[src/rtl/i2s_dac_tx.sv]
// I2S DAC serializer: double-buffers one signed 16-bit stereo pair per LRCLK frame
// and shifts it MSB-first on DACDAT, framed by system-clock LRCLK/BCLK edge strobes.
//
// state | meaning
// IDLE  | no word since reset, DACDAT held low
// DELAY | one-BCLK I2S delay slot after an LRCLK edge
// SHIFT | driving word bits, counter tracks the remaining bits
// PAD   | word done, DACDAT low until the next LRCLK edge
module i2s_dac_tx (
  input  logic        clk,
  input  logic        i_rst_n,
  input  logic        lrclk_negedge,
  input  logic        lrclk_posedge,
  input  logic        bclk_negedge,
  input  logic        i_valid,
  input  logic [15:0] audio_l,
  input  logic [15:0] audio_r,
  output logic        o_sample_req,
  output logic        o_underrun,
  output logic        o_dacdat
);

  typedef enum logic [1:0] {
    ST_IDLE  = 2'd0,
    ST_DELAY = 2'd1,
    ST_SHIFT = 2'd2,
    ST_PAD   = 2'd3
  } state_t;

  state_t      state_q, state_d;
  logic [15:0] pend_l_q, pend_r_q;
  logic [15:0] frm_l_q, frm_r_q, frm_l_d, frm_r_d;
  logic [15:0] shreg_q, shreg_d;
  logic [3:0]  cnt_q, cnt_d;
  logic        fresh_q;
  logic        dacdat_d;

  // Frame register only advances when a fresh pair is waiting; otherwise the last pair repeats.
  always_comb begin
    frm_l_d = frm_l_q;
    frm_r_d = frm_r_q;
    if (lrclk_negedge && fresh_q) begin
      frm_l_d = pend_l_q;
      frm_r_d = pend_r_q;
    end
  end

  // An LRCLK strobe outranks a coincident bclk_negedge and holds DACDAT for that cycle.
  always_comb begin
    state_d  = state_q;
    cnt_d    = cnt_q;
    shreg_d  = shreg_q;
    dacdat_d = o_dacdat;
    if (lrclk_negedge) begin
      state_d = ST_DELAY;
      cnt_d   = 4'd15;
      shreg_d = frm_l_d;
    end else if (lrclk_posedge) begin
      state_d = ST_DELAY;
      cnt_d   = 4'd15;
      shreg_d = frm_r_q;
    end else if (bclk_negedge) begin
      case (state_q)
        ST_DELAY: begin
          dacdat_d = shreg_q[15];
          shreg_d  = {shreg_q[14:0], 1'b0};
          state_d  = ST_SHIFT;
        end
        ST_SHIFT: begin
          if (cnt_q == 4'd0) begin
            dacdat_d = 1'b0;
            state_d  = ST_PAD;
          end else begin
            dacdat_d = shreg_q[15];
            shreg_d  = {shreg_q[14:0], 1'b0};
            cnt_d    = cnt_q - 4'd1;
          end
        end
        default: dacdat_d = 1'b0;
      endcase
    end
  end

  always_ff @(posedge clk) begin
    if (!i_rst_n) begin
      state_q      <= ST_IDLE;
      cnt_q        <= 4'd15;
      shreg_q      <= '0;
      pend_l_q     <= '0;
      pend_r_q     <= '0;
      frm_l_q      <= '0;
      frm_r_q      <= '0;
      fresh_q      <= 1'b0;
      o_dacdat     <= 1'b0;
      o_sample_req <= 1'b0;
      o_underrun   <= 1'b0;
    end else begin
      state_q      <= state_d;
      cnt_q        <= cnt_d;
      shreg_q      <= shreg_d;
      frm_l_q      <= frm_l_d;
      frm_r_q      <= frm_r_d;
      o_dacdat     <= dacdat_d;
      o_sample_req <= lrclk_negedge;
      o_underrun   <= lrclk_negedge & ~fresh_q;
      // A pair arriving with the frame strobe is kept for the following frame.
      if (i_valid) begin
        pend_l_q <= audio_l;
        pend_r_q <= audio_r;
        fresh_q  <= 1'b1;
      end else if (lrclk_negedge) begin
        fresh_q  <= 1'b0;
      end
    end
  end

endmodule

[config.mk]
export PLATFORM = asap7
export DESIGN_NAME = i2s_dac_tx
export DESIGN_NICKNAME = d
export VERILOG_FILES = /design/src/rtl/i2s_dac_tx.sv
export SDC_FILE = /design/constraint.sdc
export NUM_CORES = 1
export LEC_CHECK = 0
export ABC_CLOCK_PERIOD_IN_PS = 210
export BUFFER_PORTS_ARGS = -buffer_cell BUFx2_ASAP7_75t_R
export CAP_MARGIN = 40
export CORE_ASPECT_RATIO = 1.2
export CORE_MARGIN = 1.2
export CORE_UTILIZATION = 50
export CORNER = BC
export DETAILED_ROUTE_END_ITERATION = 8
export PLACE_DENSITY = 0.69
export SKIP_CTS_REPAIR_TIMING = 1
export SYNTH_ARGS = -nofsm -noshare
export SYNTH_HDL_FRONTEND = slang
export SYNTH_SLANG_ARGS = --single-unit
[constraint.sdc]
# times in ps, capacitances in fF
create_clock -name clk -period 210 [get_ports clk]
set_input_delay 21 -clock clk [delete_from_list [all_inputs] [get_ports clk]]
set_output_delay 21 -clock clk [all_outputs]
set_load 5 [all_outputs]
==> impl_metrics.xml, run 1 <==
<?xml version="1.0" encoding="UTF-8"?>
<metrics>
  <group name="outcome">
    <metric name="status" unit="">complete, no violations</metric>
  </group>
  <group name="logic_synthesis">
    <metric name="post_synth.cell_area_avg" unit="um2">0.127</metric>
    <metric name="synth-adder-area-share" unit="">0</metric>
    <metric name="synth_area_leader_cell" unit="">DFFHQNx1</metric>
    <metric name="synth_cell_type_count" unit="">23</metric>
    <metric name="synthesized_area" unit="um2">61.1</metric>
    <metric name="seq_area_frac_synth" unit="">0.429</metric>
    <metric name="ys_ff_latch" unit="">90</metric>
    <metric name="synthesis.instances" unit="">480</metric>
    <metric name="syn-num-nets" unit="">518</metric>
    <metric name="synth_compound_area_frac" unit="">0.260</metric>
    <metric name="yosys-top-cells-area" unit="">DFFHQNx1 (43%), OA211x2 (19%), NAND2x1 (12%)</metric>
    <metric name="ys_warn_count" unit="">1</metric>
    <metric name="synth_comb_area_leader" unit="">compound AO/OA/AOI/OAI gates</metric>
    <metric name="yosysTopAreaCellShare" unit="">0.429</metric>
    <metric name="synth_simple_gate_area_share" unit="">0.196</metric>
    <metric name="post_synthesis_share_of_cell_area_spent_on_xor_and_xnor_gates" unit="">0.00787</metric>
  </group>
  <group name="power">
    <metric name="leakage" unit="nW">43.3</metric>
    <metric name="p_total" unit="W">0.00131</metric>
    <metric name="max-vdd-ir-drop" unit="uV">4850</metric>
    <metric name="power_density" unit="nW/um2">18600</metric>
  </group>
  <group name="clock_tree">
    <metric name="ctsRootBufferMaster" unit="">BUFx4</metric>
    <metric name="cts_tree" unit="">built</metric>
    <metric name="clock_insertion_delay_at_the_later_pin_of_the_skew_report" unit="ps">49</metric>
    <metric name="cts_buffer_depth" unit="">2</metric>
    <metric name="clkSinkCount" unit="">90</metric>
    <metric name="htree_num_levels" unit="">3</metric>
    <metric name="numCtsBuffers" unit="">9</metric>
    <metric name="clk_pin_slew_worst_paths" unit="ps">21</metric>
  </group>
  <group name="run">
    <metric name="cap_violations" unit="">0</metric>
  </group>
  <group name="drt">
    <metric name="via_count" unit="">4316</metric>
    <metric name="wirelength" unit="mm">1.06</metric>
    <metric name="drt-wirelength-per-cell" unit="um">1.63</metric>
    <metric name="drt_first_pass_iters" unit="">4</metric>
    <metric name="routed_via_density" unit="">6.60</metric>
    <metric name="detailedRoute.firstIterationViolations" unit="">202</metric>
    <metric name="antenna_left" unit="">0</metric>
    <metric name="drc" unit="">0</metric>
    <metric name="m3_length" unit="um">526</metric>
    <metric name="m4WireLength" unit="um">85</metric>
    <metric name="drt-m2-wl" unit="um">416</metric>
    <metric name="dr.max_layer_used" unit="">M5</metric>
  </group>
  <group name="sta">
    <metric name="fin_crit" unit="ps">180</metric>
    <metric name="final-setup-viol-count" unit="">0</metric>
    <metric name="clock_skew" unit="ps">3.52</metric>
    <metric name="transition_time_at_the_pin_with_the_least_slew_margin" unit="ps">84.0</metric>
    <metric name="hold_violations" unit="">0</metric>
    <metric name="timing.max_slew.rel_slack" unit="">0.738</metric>
    <metric name="worst_hold_slack" unit="ps">2.13</metric>
    <metric name="achievable-frequency" unit="MHz">5560</metric>
    <metric name="timing.final.crit_share" unit="">0.856</metric>
    <metric name="fin_tns_setup" unit="ps">0</metric>
    <metric name="maxSlewViolCount" unit="">0</metric>
    <metric name="rsz0062_at_grt" unit="">no</metric>
  </group>
  <group name="global_routing">
    <metric name="grt_max_degree" unit="">39</metric>
    <metric name="grt_pass1_vias" unit="">3878</metric>
    <metric name="grt_pass1_wl" unit="mm">1.69</metric>
    <metric name="global_route_total_usage_across_every_layer" unit="">0.0708</metric>
    <metric name="grt_remaining_overflow" unit="">0</metric>
  </group>
  <group name="setup_path">
    <metric name="worst-path-max-fanout" unit="">17</metric>
    <metric name="worst-setup-path-type" unit="">reg -&gt; reg</metric>
    <metric name="critical_path.endpoint_type" unit="">flop</metric>
    <metric name="cp.required" unit="ps">249</metric>
    <metric name="worstSetupStartpointType" unit="">flop</metric>
    <metric name="cp_data_arrival_time" unit="ps">219</metric>
  </group>
  <group name="final_layout">
    <metric name="post-route-cell-area" unit="um2">70.6</metric>
    <metric name="final.fill_count" unit="">659</metric>
    <metric name="diodes" unit="">0</metric>
    <metric name="flow.area_growth_from_synthesis" unit="%">15.4</metric>
    <metric name="layout-drive-gt1-share" unit="">0.449</metric>
    <metric name="net_total_in_the_final_layout" unit="">599</metric>
    <metric name="post-route-util" unit="">0.591</metric>
  </group>
  <group name="floorplan">
    <metric name="core_region_area" unit="um2">119</metric>
    <metric name="io_pins" unit="">41</metric>
    <metric name="die_width" unit="um">12.5</metric>
    <metric name="die_area" unit="um2">181</metric>
    <metric name="dieHeight" unit="um">14.5</metric>
    <metric name="initial_core_utilization" unit="">0.512</metric>
    <metric name="rows" unit="">44</metric>
  </group>
  <group name="placement">
    <metric name="place.gp.congestion" unit="">0.550</metric>
    <metric name="port-buffer-count" unit="">40</metric>
    <metric name="place.detailed.hpwl" unit="um">726</metric>
    <metric name="post_dp_cell_area" unit="um2">65.0</metric>
  </group>
  <group name="worst_hold_path">
    <metric name="hold_class" unit="">in -&gt; reg</metric>
  </group>
</metrics>
==> routing by layer <==
layer  global-route usage  vias to the layer above
M1                      -                     1799
M2                  0.160                     2286
M3                  0.137                      194
M4                 0.0252                       37
M5                 0.0240                        0
M6                      0                        0
M7                      0                        -
==> final timing paths <==
path / start / endpoint / slack (ps) / cells after the start
max reg2reg: cnt_q[1] / cnt_q[0] / 30 / 5
min: audio_l[6] / pend_l_q[6] / 2 / 3
max: cnt_q[1] / cnt_q[0] / 30 / 5
min reg2reg: cnt_q[3] / cnt_q[3] / 37 / 1
==> through the flow <==
stage | instances | setup WS [ps]
after floorplan | 480 | 19.2
after global placement | 583 | 35.3
after detailed placement | 583 | 32.8
after CTS | 599 | 34.6
after global routing | 654 | 28.3
final | 654 | 30.3
==> state kept, by name, summed over array words and instances, names as in the netlist <==
signal / count
state_q: 2
o_underrun: 1
pend_r_q: 16
frm_r_q: 16
o_sample_req: 1
pend_l_q: 16
shreg_q: 16
cnt_q: 4
frm_l_q: 16
fresh_q: 1
o_dacdat: 1
==> power breakdown <==
| group | leakage, nW | switching (W) | internal, W | total [W] |
|---|---|---|---|---|
| logic | 27.8 | 0.000105 | 0.000125 | 0.000230 |
| registers | 14.4 | 0.0000257 | 0.000689 | 0.000715 |
| clock network | 1.13 | 0.000233 | 0.000132 | 0.000365 |
==> layout make-up <==
class | count | area, um2 | share of cell area
inverter | 74 | 3.27 | 0.0463
clock buffer | 10 | 1.04 | 0.0147
sequential | 90 | 26.2 | 0.372
clock inverter | 6 | 0.496 | 0.00702
multi-input combinational | 274 | 28.4 | 0.402
timing repair buffer | 112 | 8.59 | 0.122
tap | 88 | 2.57 | 0.0364
==> layout by cell type (no fill, tap or decap), types with 9 or more instances in the layout <==
master,Yosys,layout
AND3x1,18,18
AO221x1,15,15
BUFx2,39,95
BUFx3,0,14
BUFx4,0,9
DFFHQNx1,90,90
INVx1,73,72
NAND2x1,87,87
OA211x2,97,97
OA21x2,16,16
OR3x1,15,15
==> worst max-delay path: stages (launching register included) <==
cell      delay [ps]
DFFHQNx1          49
AND4x2            33
OR4x1             16
BUFx3             30
XNOR2x2           31
NAND2x1            7
==> cells in the mapped netlist <==
library cell,number
OR4x1,1
OR4x2,1
DFFHQNx1,90
AND3x1,18
NAND2x1,87
BUFx2,39
AO21x1,5
OAI21x1,2
AO32x1,1
AO221x1,15
INVx1,73
NOR2x1,4
AND4x1,1
BUFx6f,3
OA21x2,16
OR3x4,1
AND2x2,5
OR5x1,1
OR3x1,15
XNOR2x2,3
AND4x2,1
OA211x2,97
INVx2,1
==> kinds of logic after synthesis <==
kind of cell,Yosys count
flip-flops,90
AND/OR/NAND/NOR,135
AO/OA/AOI/OAI,136
buffers and inverters,116
XOR/XNOR,3
Power figures use the tool's default switching activity.
==> run 2, diff against run 1 <==
--- a/config.mk
+++ b/config.mk
@@ -8,7 +8,7 @@
 export ABC_CLOCK_PERIOD_IN_PS = 210
 export BUFFER_PORTS_ARGS = -buffer_cell BUFx2_ASAP7_75t_R
 export CAP_MARGIN = 40
-export CORE_ASPECT_RATIO = 1.2
+export CORE_ASPECT_RATIO = 0.5
 export CORE_MARGIN = 1.2
 export CORE_UTILIZATION = 50
 export CORNER = BC
==> run 2 against run 1 <==
Effect of this change:
- sequential power about the same
- flip-flop and latch count unchanged
- register-to-register slack about the same
- clock power up 22%
- die area up 1.7%
- via count up 1.5%
- non-clock buffer count up 5
- worst setup slack better by 0.83 ps
- worst hold slack worse by 0.36 ps
- final cell count down 4.1%
- clock-buffer cell count up 1
- critical path type unchanged
- largest power group unchanged
==> impl_metrics.xml, run 2 (synthesis results as in run 1) <==
<?xml version="1.0" encoding="UTF-8"?>
<metrics>
  <group name="worst_hold_path">
    <metric name="min_to" unit="">pend_l_q[3]</metric>
    <metric name="min_from" unit="">audio_l[3]</metric>
    <metric name="hold_class" unit="">in -&gt; reg</metric>
    <metric name="timing.hold.worst_path_depth" unit="">3</metric>
  </group>
  <group name="global_routing">
    <metric name="grt_pass1_vias" unit="">3599</metric>
    <metric name="grt_pass1_wl" unit="mm">1.71</metric>
    <metric name="grt_max_degree" unit="">34</metric>
    <metric name="grt_remaining_overflow" unit="">0</metric>
    <metric name="global_route_total_usage_across_every_layer" unit="">0.0722</metric>
  </group>
  <group name="setup_path">
    <metric name="cp.required" unit="ps">251</metric>
    <metric name="critical_path.endpoint_type" unit="">flop</metric>
    <metric name="critPathSlowestCell" unit="">DFFHQNx1</metric>
    <metric name="r2r-end" unit="">shreg_q[5]</metric>
    <metric name="worst-path-max-fanout" unit="">17</metric>
    <metric name="cp_data_arrival_time" unit="ps">220</metric>
    <metric name="reg2regPathDepth" unit="">5</metric>
    <metric name="crit_path_buffers_inverters" unit="">1</metric>
    <metric name="worst-setup-path-type" unit="">reg -&gt; reg</metric>
    <metric name="worstSetupStartpointType" unit="">flop</metric>
    <metric name="worst_path_dominant_cell_family" unit="">simple AND/OR/NAND/NOR gates</metric>
    <metric name="critPathMaxStageDelay" unit="ps">48</metric>
    <metric name="timing.critical_path.cells" unit="">AND4x2 -&gt; OR4x1 -&gt; BUFx3 -&gt; NAND2x1 -&gt; OA211x2</metric>
    <metric name="crit-reg2reg-launch" unit="">cnt_q[1]</metric>
    <metric name="worst-r2r-setup-slack" unit="ps">31</metric>
  </group>
  <group name="sta">
    <metric name="achievable-frequency" unit="MHz">5590</metric>
    <metric name="rsz0062_at_grt" unit="">no</metric>
    <metric name="fin_crit" unit="ps">179</metric>
    <metric name="hold_violations" unit="">0</metric>
    <metric name="timing.max_slew.rel_slack" unit="">0.710</metric>
    <metric name="fin_tns_setup" unit="ps">0</metric>
    <metric name="clock_skew" unit="ps">3.82</metric>
    <metric name="transition_time_at_the_pin_with_the_least_slew_margin" unit="ps">92.7</metric>
    <metric name="worst_hold_slack" unit="ps">1.78</metric>
    <metric name="timing.final.crit_share" unit="">0.852</metric>
    <metric name="final-setup-viol-count" unit="">0</metric>
    <metric name="maxSlewViolCount" unit="">0</metric>
    <metric name="worst_slack" unit="ps">31.1</metric>
  </group>
  <group name="floorplan">
    <metric name="rows" unit="">28</metric>
    <metric name="die_width" unit="um">18.0</metric>
    <metric name="initial_core_utilization" unit="">0.520</metric>
    <metric name="core_region_area" unit="um2">118</metric>
    <metric name="die_area" unit="um2">184</metric>
    <metric name="dieHeight" unit="um">10.2</metric>
    <metric name="io_pins" unit="">41</metric>
  </group>
  <group name="final_layout">
    <metric name="mostFrequentLayoutCells" unit="">BUFx2 (101), OA211x2 (97), DFFHQNx1 (90)</metric>
    <metric name="post-route-util" unit="">0.601</metric>
    <metric name="net_total_in_the_final_layout" unit="">604</metric>
    <metric name="sequential_standard_cell_area" unit="um2">26.2</metric>
    <metric name="mostFrequentLayoutCell" unit="">BUFx2</metric>
    <metric name="final.fill_count" unit="">616</metric>
    <metric name="layout-drive-gt1-share" unit="">0.454</metric>
    <metric name="multiInputGateArea" unit="um2">28.4</metric>
    <metric name="diodes" unit="">0</metric>
    <metric name="flow.area_growth_from_synthesis" unit="%">15.5</metric>
  </group>
  <group name="placement">
    <metric name="port-buffer-count" unit="">40</metric>
    <metric name="place.gp.congestion" unit="">0.546</metric>
    <metric name="dp_worst_setup_slack" unit="ps">30.2</metric>
    <metric name="place.detailed.hpwl" unit="um">731</metric>
  </group>
  <group name="clock_tree">
    <metric name="numCtsBuffers" unit="">9</metric>
    <metric name="cts_tree" unit="">built</metric>
    <metric name="clock_insertion_delay_at_the_later_pin_of_the_skew_report" unit="ps">50</metric>
    <metric name="clkSinkCount" unit="">90</metric>
    <metric name="cts_buffer_depth" unit="">2</metric>
    <metric name="clk_pin_slew_worst_paths" unit="ps">22</metric>
    <metric name="htree_num_levels" unit="">3</metric>
    <metric name="ctsRootBufferMaster" unit="">BUFx4</metric>
  </group>
  <group name="power">
    <metric name="max-vdd-ir-drop" unit="uV">5960</metric>
    <metric name="power_density" unit="nW/um2">19700</metric>
    <metric name="leakage" unit="nW">44.2</metric>
  </group>
  <group name="drt">
    <metric name="drt-wirelength-per-cell" unit="um">1.74</metric>
    <metric name="drt_first_pass_iters" unit="">4</metric>
    <metric name="routed_via_density" unit="">6.99</metric>
    <metric name="via_count" unit="">4381</metric>
    <metric name="antenna_left" unit="">0</metric>
    <metric name="detailedRoute.firstIterationViolations" unit="">191</metric>
    <metric name="wirelength" unit="mm">1.09</metric>
    <metric name="drc" unit="">0</metric>
  </group>
  <group name="outcome">
    <metric name="status" unit="">complete, no violations</metric>
  </group>
  <group name="run">
    <metric name="cap_violations" unit="">0</metric>
  </group>
</metrics>
==> run 2: how the worst max path moves through the flow <==
stage	from	endpoint	cells after the start	slack (ps)
after global routing	cnt_q[1]	shreg_q[7]	5	27
after CTS	cnt_q[1]	shreg_q[7]	5	33
after detailed placement	lrclk_negedge	shreg_q[5]	6	30
after floorplan	cnt_q[1]	shreg_q[10]	6	19
after global placement	lrclk_negedge	shreg_q[7]	6	32
final	cnt_q[1]	shreg_q[5]	5	31
==> run 2: cell type report <==
type | instances | area share
multi-input combinational | 274 | 0.402
sequential | 90 | 0.372
timing repair buffer | 117 | 0.129
inverter | 74 | 0.0462
tap | 56 | 0.0231
clock buffer | 11 | 0.0209
clock inverter | 5 | 0.00743
==> run 2: power breakdown <==
group          leakage [nW]  internal, W  switching, W  total (W)
logic                  28.2     0.000128      0.000106   0.000234
registers              14.4     0.000689     0.0000256   0.000715
clock network          1.65     0.000198      0.000249   0.000446
total                  44.2      0.00101      0.000380    0.00139
==> run 2: worst min-delay path, stage by stage <==
cell and delay [ps]:
BUFx2 11, BUFx2 12, OA211x2 20
==> run 2: through the flow <==
step	cells	power [W]	area, um2
global placement	550	0.000948	64.2
finish	627	0.00139	70.6
global route	627	0.00143	70.6
CTS	566	0.00138	66.2
detailed placement	550	0.000948	64.2
floorplan	480	0.000915	61.1
==> run 2: routing by layer <==
metal,vias to the layer above,track usage,wire (um),share of wire
M2,2359,0.189,516,0.47
M1,1809,-,-,-
M3,186,0.118,458,0.42
M7,-,0,0,0
M5,0,0.0177,26,0.024
M6,0,0,0,0
M4,27,0.0286,90,0.082
==> run 3, diff against run 2 <==
--- a/config.mk
+++ b/config.mk
@@ -7,8 +7,7 @@
 export LEC_CHECK = 0
 export ABC_CLOCK_PERIOD_IN_PS = 210
 export BUFFER_PORTS_ARGS = -buffer_cell BUFx2_ASAP7_75t_R
-export CAP_MARGIN = 40
-export CORE_ASPECT_RATIO = 0.5
+export CAP_MARGIN = 20
 export CORE_MARGIN = 1.2
 export CORE_UTILIZATION = 50
 export CORNER = BC
==> run 3 against run 2 <==
Effect of this change:
- fmax decreased by 2.4%
- worst hold slack improved by 1.1 ps
- critical endpoint is now shreg_q[13]
- register-to-register slack got worse by 4 ps
- sequential power hardly changed
==> impl_metrics.xml, run 3 (synthesis results as in run 1) <==
<?xml version="1.0" encoding="UTF-8"?>
<metrics>
  <group name="clock_tree">
    <metric name="ctsRootBufferMaster" unit="">BUFx4</metric>
    <metric name="cts_tree" unit="">built</metric>
    <metric name="clk_pin_slew_worst_paths" unit="ps">19</metric>
    <metric name="clock_insertion_delay_at_the_later_pin_of_the_skew_report" unit="ps">48</metric>
    <metric name="htree_num_levels" unit="">3</metric>
    <metric name="numCtsBuffers" unit="">9</metric>
    <metric name="cts_buffer_depth" unit="">2</metric>
    <metric name="clkSinkCount" unit="">90</metric>
  </group>
  <group name="final_layout">
    <metric name="mostFrequentLayoutCells" unit="">BUFx2 (103), OA211x2 (97), DFFHQNx1 (90)</metric>
    <metric name="flow.area_growth_from_synthesis" unit="%">16.2</metric>
    <metric name="layout-drive-gt1-share" unit="">0.450</metric>
    <metric name="post-route-cell-area" unit="um2">71.1</metric>
    <metric name="multiInputGateArea" unit="um2">28.4</metric>
    <metric name="mostFrequentLayoutCell" unit="">BUFx2</metric>
    <metric name="sequential_standard_cell_area" unit="um2">26.2</metric>
    <metric name="net_total_in_the_final_layout" unit="">601</metric>
    <metric name="diodes" unit="">0</metric>
    <metric name="final.fill_count" unit="">613</metric>
  </group>
  <group name="placement">
    <metric name="place.detailed.hpwl" unit="um">715</metric>
    <metric name="post_dp_cell_area" unit="um2">64.6</metric>
    <metric name="place.gp.congestion" unit="">0.548</metric>
    <metric name="port-buffer-count" unit="">40</metric>
  </group>
  <group name="sta">
    <metric name="timing.max_slew.rel_slack" unit="">0.634</metric>
    <metric name="worst_hold_slack" unit="ps">2.91</metric>
    <metric name="transition_time_at_the_pin_with_the_least_slew_margin" unit="ps">117</metric>
    <metric name="rsz0062_at_grt" unit="">no</metric>
    <metric name="timing.final.crit_share" unit="">0.873</metric>
    <metric name="fin_crit" unit="ps">183</metric>
    <metric name="fin_tns_setup" unit="ps">0</metric>
    <metric name="maxSlewViolCount" unit="">0</metric>
    <metric name="clock_skew" unit="ps">3.14</metric>
    <metric name="achievable-frequency" unit="MHz">5460</metric>
    <metric name="final-setup-viol-count" unit="">0</metric>
    <metric name="hold_violations" unit="">0</metric>
  </group>
  <group name="drt">
    <metric name="via_count" unit="">4446</metric>
    <metric name="drc" unit="">0</metric>
    <metric name="drt_first_pass_iters" unit="">4</metric>
    <metric name="wirelength" unit="mm">1.10</metric>
    <metric name="routed_via_density" unit="">6.87</metric>
    <metric name="drt-wirelength-per-cell" unit="um">1.69</metric>
    <metric name="m3_length" unit="um">541</metric>
    <metric name="antenna_left" unit="">0</metric>
    <metric name="detailedRoute.firstIterationViolations" unit="">139</metric>
    <metric name="m4WireLength" unit="um">78</metric>
    <metric name="drt-m2-wl" unit="um">433</metric>
  </group>
  <group name="power">
    <metric name="leakage" unit="nW">44.0</metric>
    <metric name="power_density" unit="nW/um2">19800</metric>
    <metric name="max-vdd-ir-drop" unit="uV">9790</metric>
  </group>
  <group name="global_routing">
    <metric name="grt_remaining_overflow" unit="">0</metric>
    <metric name="grt_max_degree" unit="">64</metric>
    <metric name="grt_use_m2" unit="">0.167</metric>
    <metric name="use_m3" unit="">0.136</metric>
    <metric name="grt_pass1_vias" unit="">3777</metric>
    <metric name="global_route_total_usage_across_every_layer" unit="">0.0728</metric>
    <metric name="globalRoute.busiestLayer" unit="">M2</metric>
    <metric name="grt_pass1_wl" unit="mm">1.72</metric>
    <metric name="use_m4" unit="">0.0226</metric>
  </group>
  <group name="setup_path">
    <metric name="crit-reg2reg-launch" unit="">fresh_q</metric>
    <metric name="reg2regPathDepth" unit="">5</metric>
    <metric name="critical_path.startpoint" unit="">fresh_q</metric>
    <metric name="worstSetupStartpointType" unit="">flop</metric>
    <metric name="worst_setup_path_endpoint" unit="">shreg_q[13]</metric>
    <metric name="cp.required" unit="ps">250</metric>
    <metric name="worst-r2r-setup-slack" unit="ps">27</metric>
    <metric name="worst-setup-path-type" unit="">reg -&gt; reg</metric>
    <metric name="r2r-end" unit="">shreg_q[13]</metric>
    <metric name="worst-path-max-fanout" unit="">63</metric>
    <metric name="critical_path.endpoint_type" unit="">flop</metric>
    <metric name="cp_data_arrival_time" unit="ps">224</metric>
  </group>
  <group name="floorplan">
    <metric name="rows" unit="">40</metric>
    <metric name="die_area" unit="um2">181</metric>
    <metric name="core_region_area" unit="um2">119</metric>
    <metric name="dieHeight" unit="um">13.5</metric>
    <metric name="initial_core_utilization" unit="">0.514</metric>
    <metric name="io_pins" unit="">41</metric>
    <metric name="die_width" unit="um">13.5</metric>
  </group>
  <group name="run">
    <metric name="cap_violations" unit="">0</metric>
  </group>
  <group name="outcome">
    <metric name="status" unit="">complete, no violations</metric>
  </group>
  <group name="worst_hold_path">
    <metric name="hold_class" unit="">in -&gt; reg</metric>
  </group>
</metrics>
==> run 3: cell types whose count changed in the layout (fill, tap and decap cells not counted), sizes merged <==
| cell | delta |
|---|---|
| INV | -5 |
| BUF | +1 |
==> run 3: how the worst min path moves through the flow <==
stage	to	cells past startpoint	slack [ps]	start
finish	pend_r_q[9]	3	3	audio_r[9]
global route	pend_r_q[9]	3	0.6	audio_r[9]
CTS	pend_l_q[4]	2	-11	audio_l[4]
detailed placement	cnt_q[3]	1	37	cnt_q[3]
global placement	cnt_q[3]	1	37	cnt_q[3]
floorplan	pend_l_q[0]	1	32	audio_l[0]
==> run 3: power breakdown <==
part           switching, W  leakage [nW]  internal (W)
Clock              0.000213          1.73      0.000248
Sequential        0.0000254          14.4      0.000690
Combinational      0.000106          27.9      0.000127
Total              0.000345          44.0       0.00107
==> run 3: worst max-delay path: stages (launching register included) <==
cell	delay (ps)
DFFHQNx1	40
INVx1	11
AND2x2	17
BUFx6f	19
AO221x1	35
OA211x2	19
==> run 3: cell type report <==
type                       instances  area share
inverter                          74      0.0460
timing repair buffer             114       0.124
tap                               80      0.0328
sequential                        90       0.369
clock buffer                      15      0.0287
multi-input combinational        274       0.399
==> run 3: stage by stage <==
stage / instances / setup slack, ps / power, W / util
floorplan: 480 / 19.2 / 0.000915 / -
global placement: 572 / 34.6 / 0.000945 / 0.543
detailed placement: 572 / 33.1 / 0.000947 / 0.543
CTS: 587 / 35.5 / 0.00139 / 0.561
global route: 647 / 19.8 / 0.00144 / 0.597
finish: 647 / 26.7 / 0.00141 / 0.597
==> run 3: routing by layer <==
layer / vias to the layer above / share of wire
M1: 1802 / -
M2: 2386 / 0.40
M3: 219 / 0.49
M4: 39 / 0.071
M5: 0 / 0.040
M6: 0 / 0
M7: - / 0
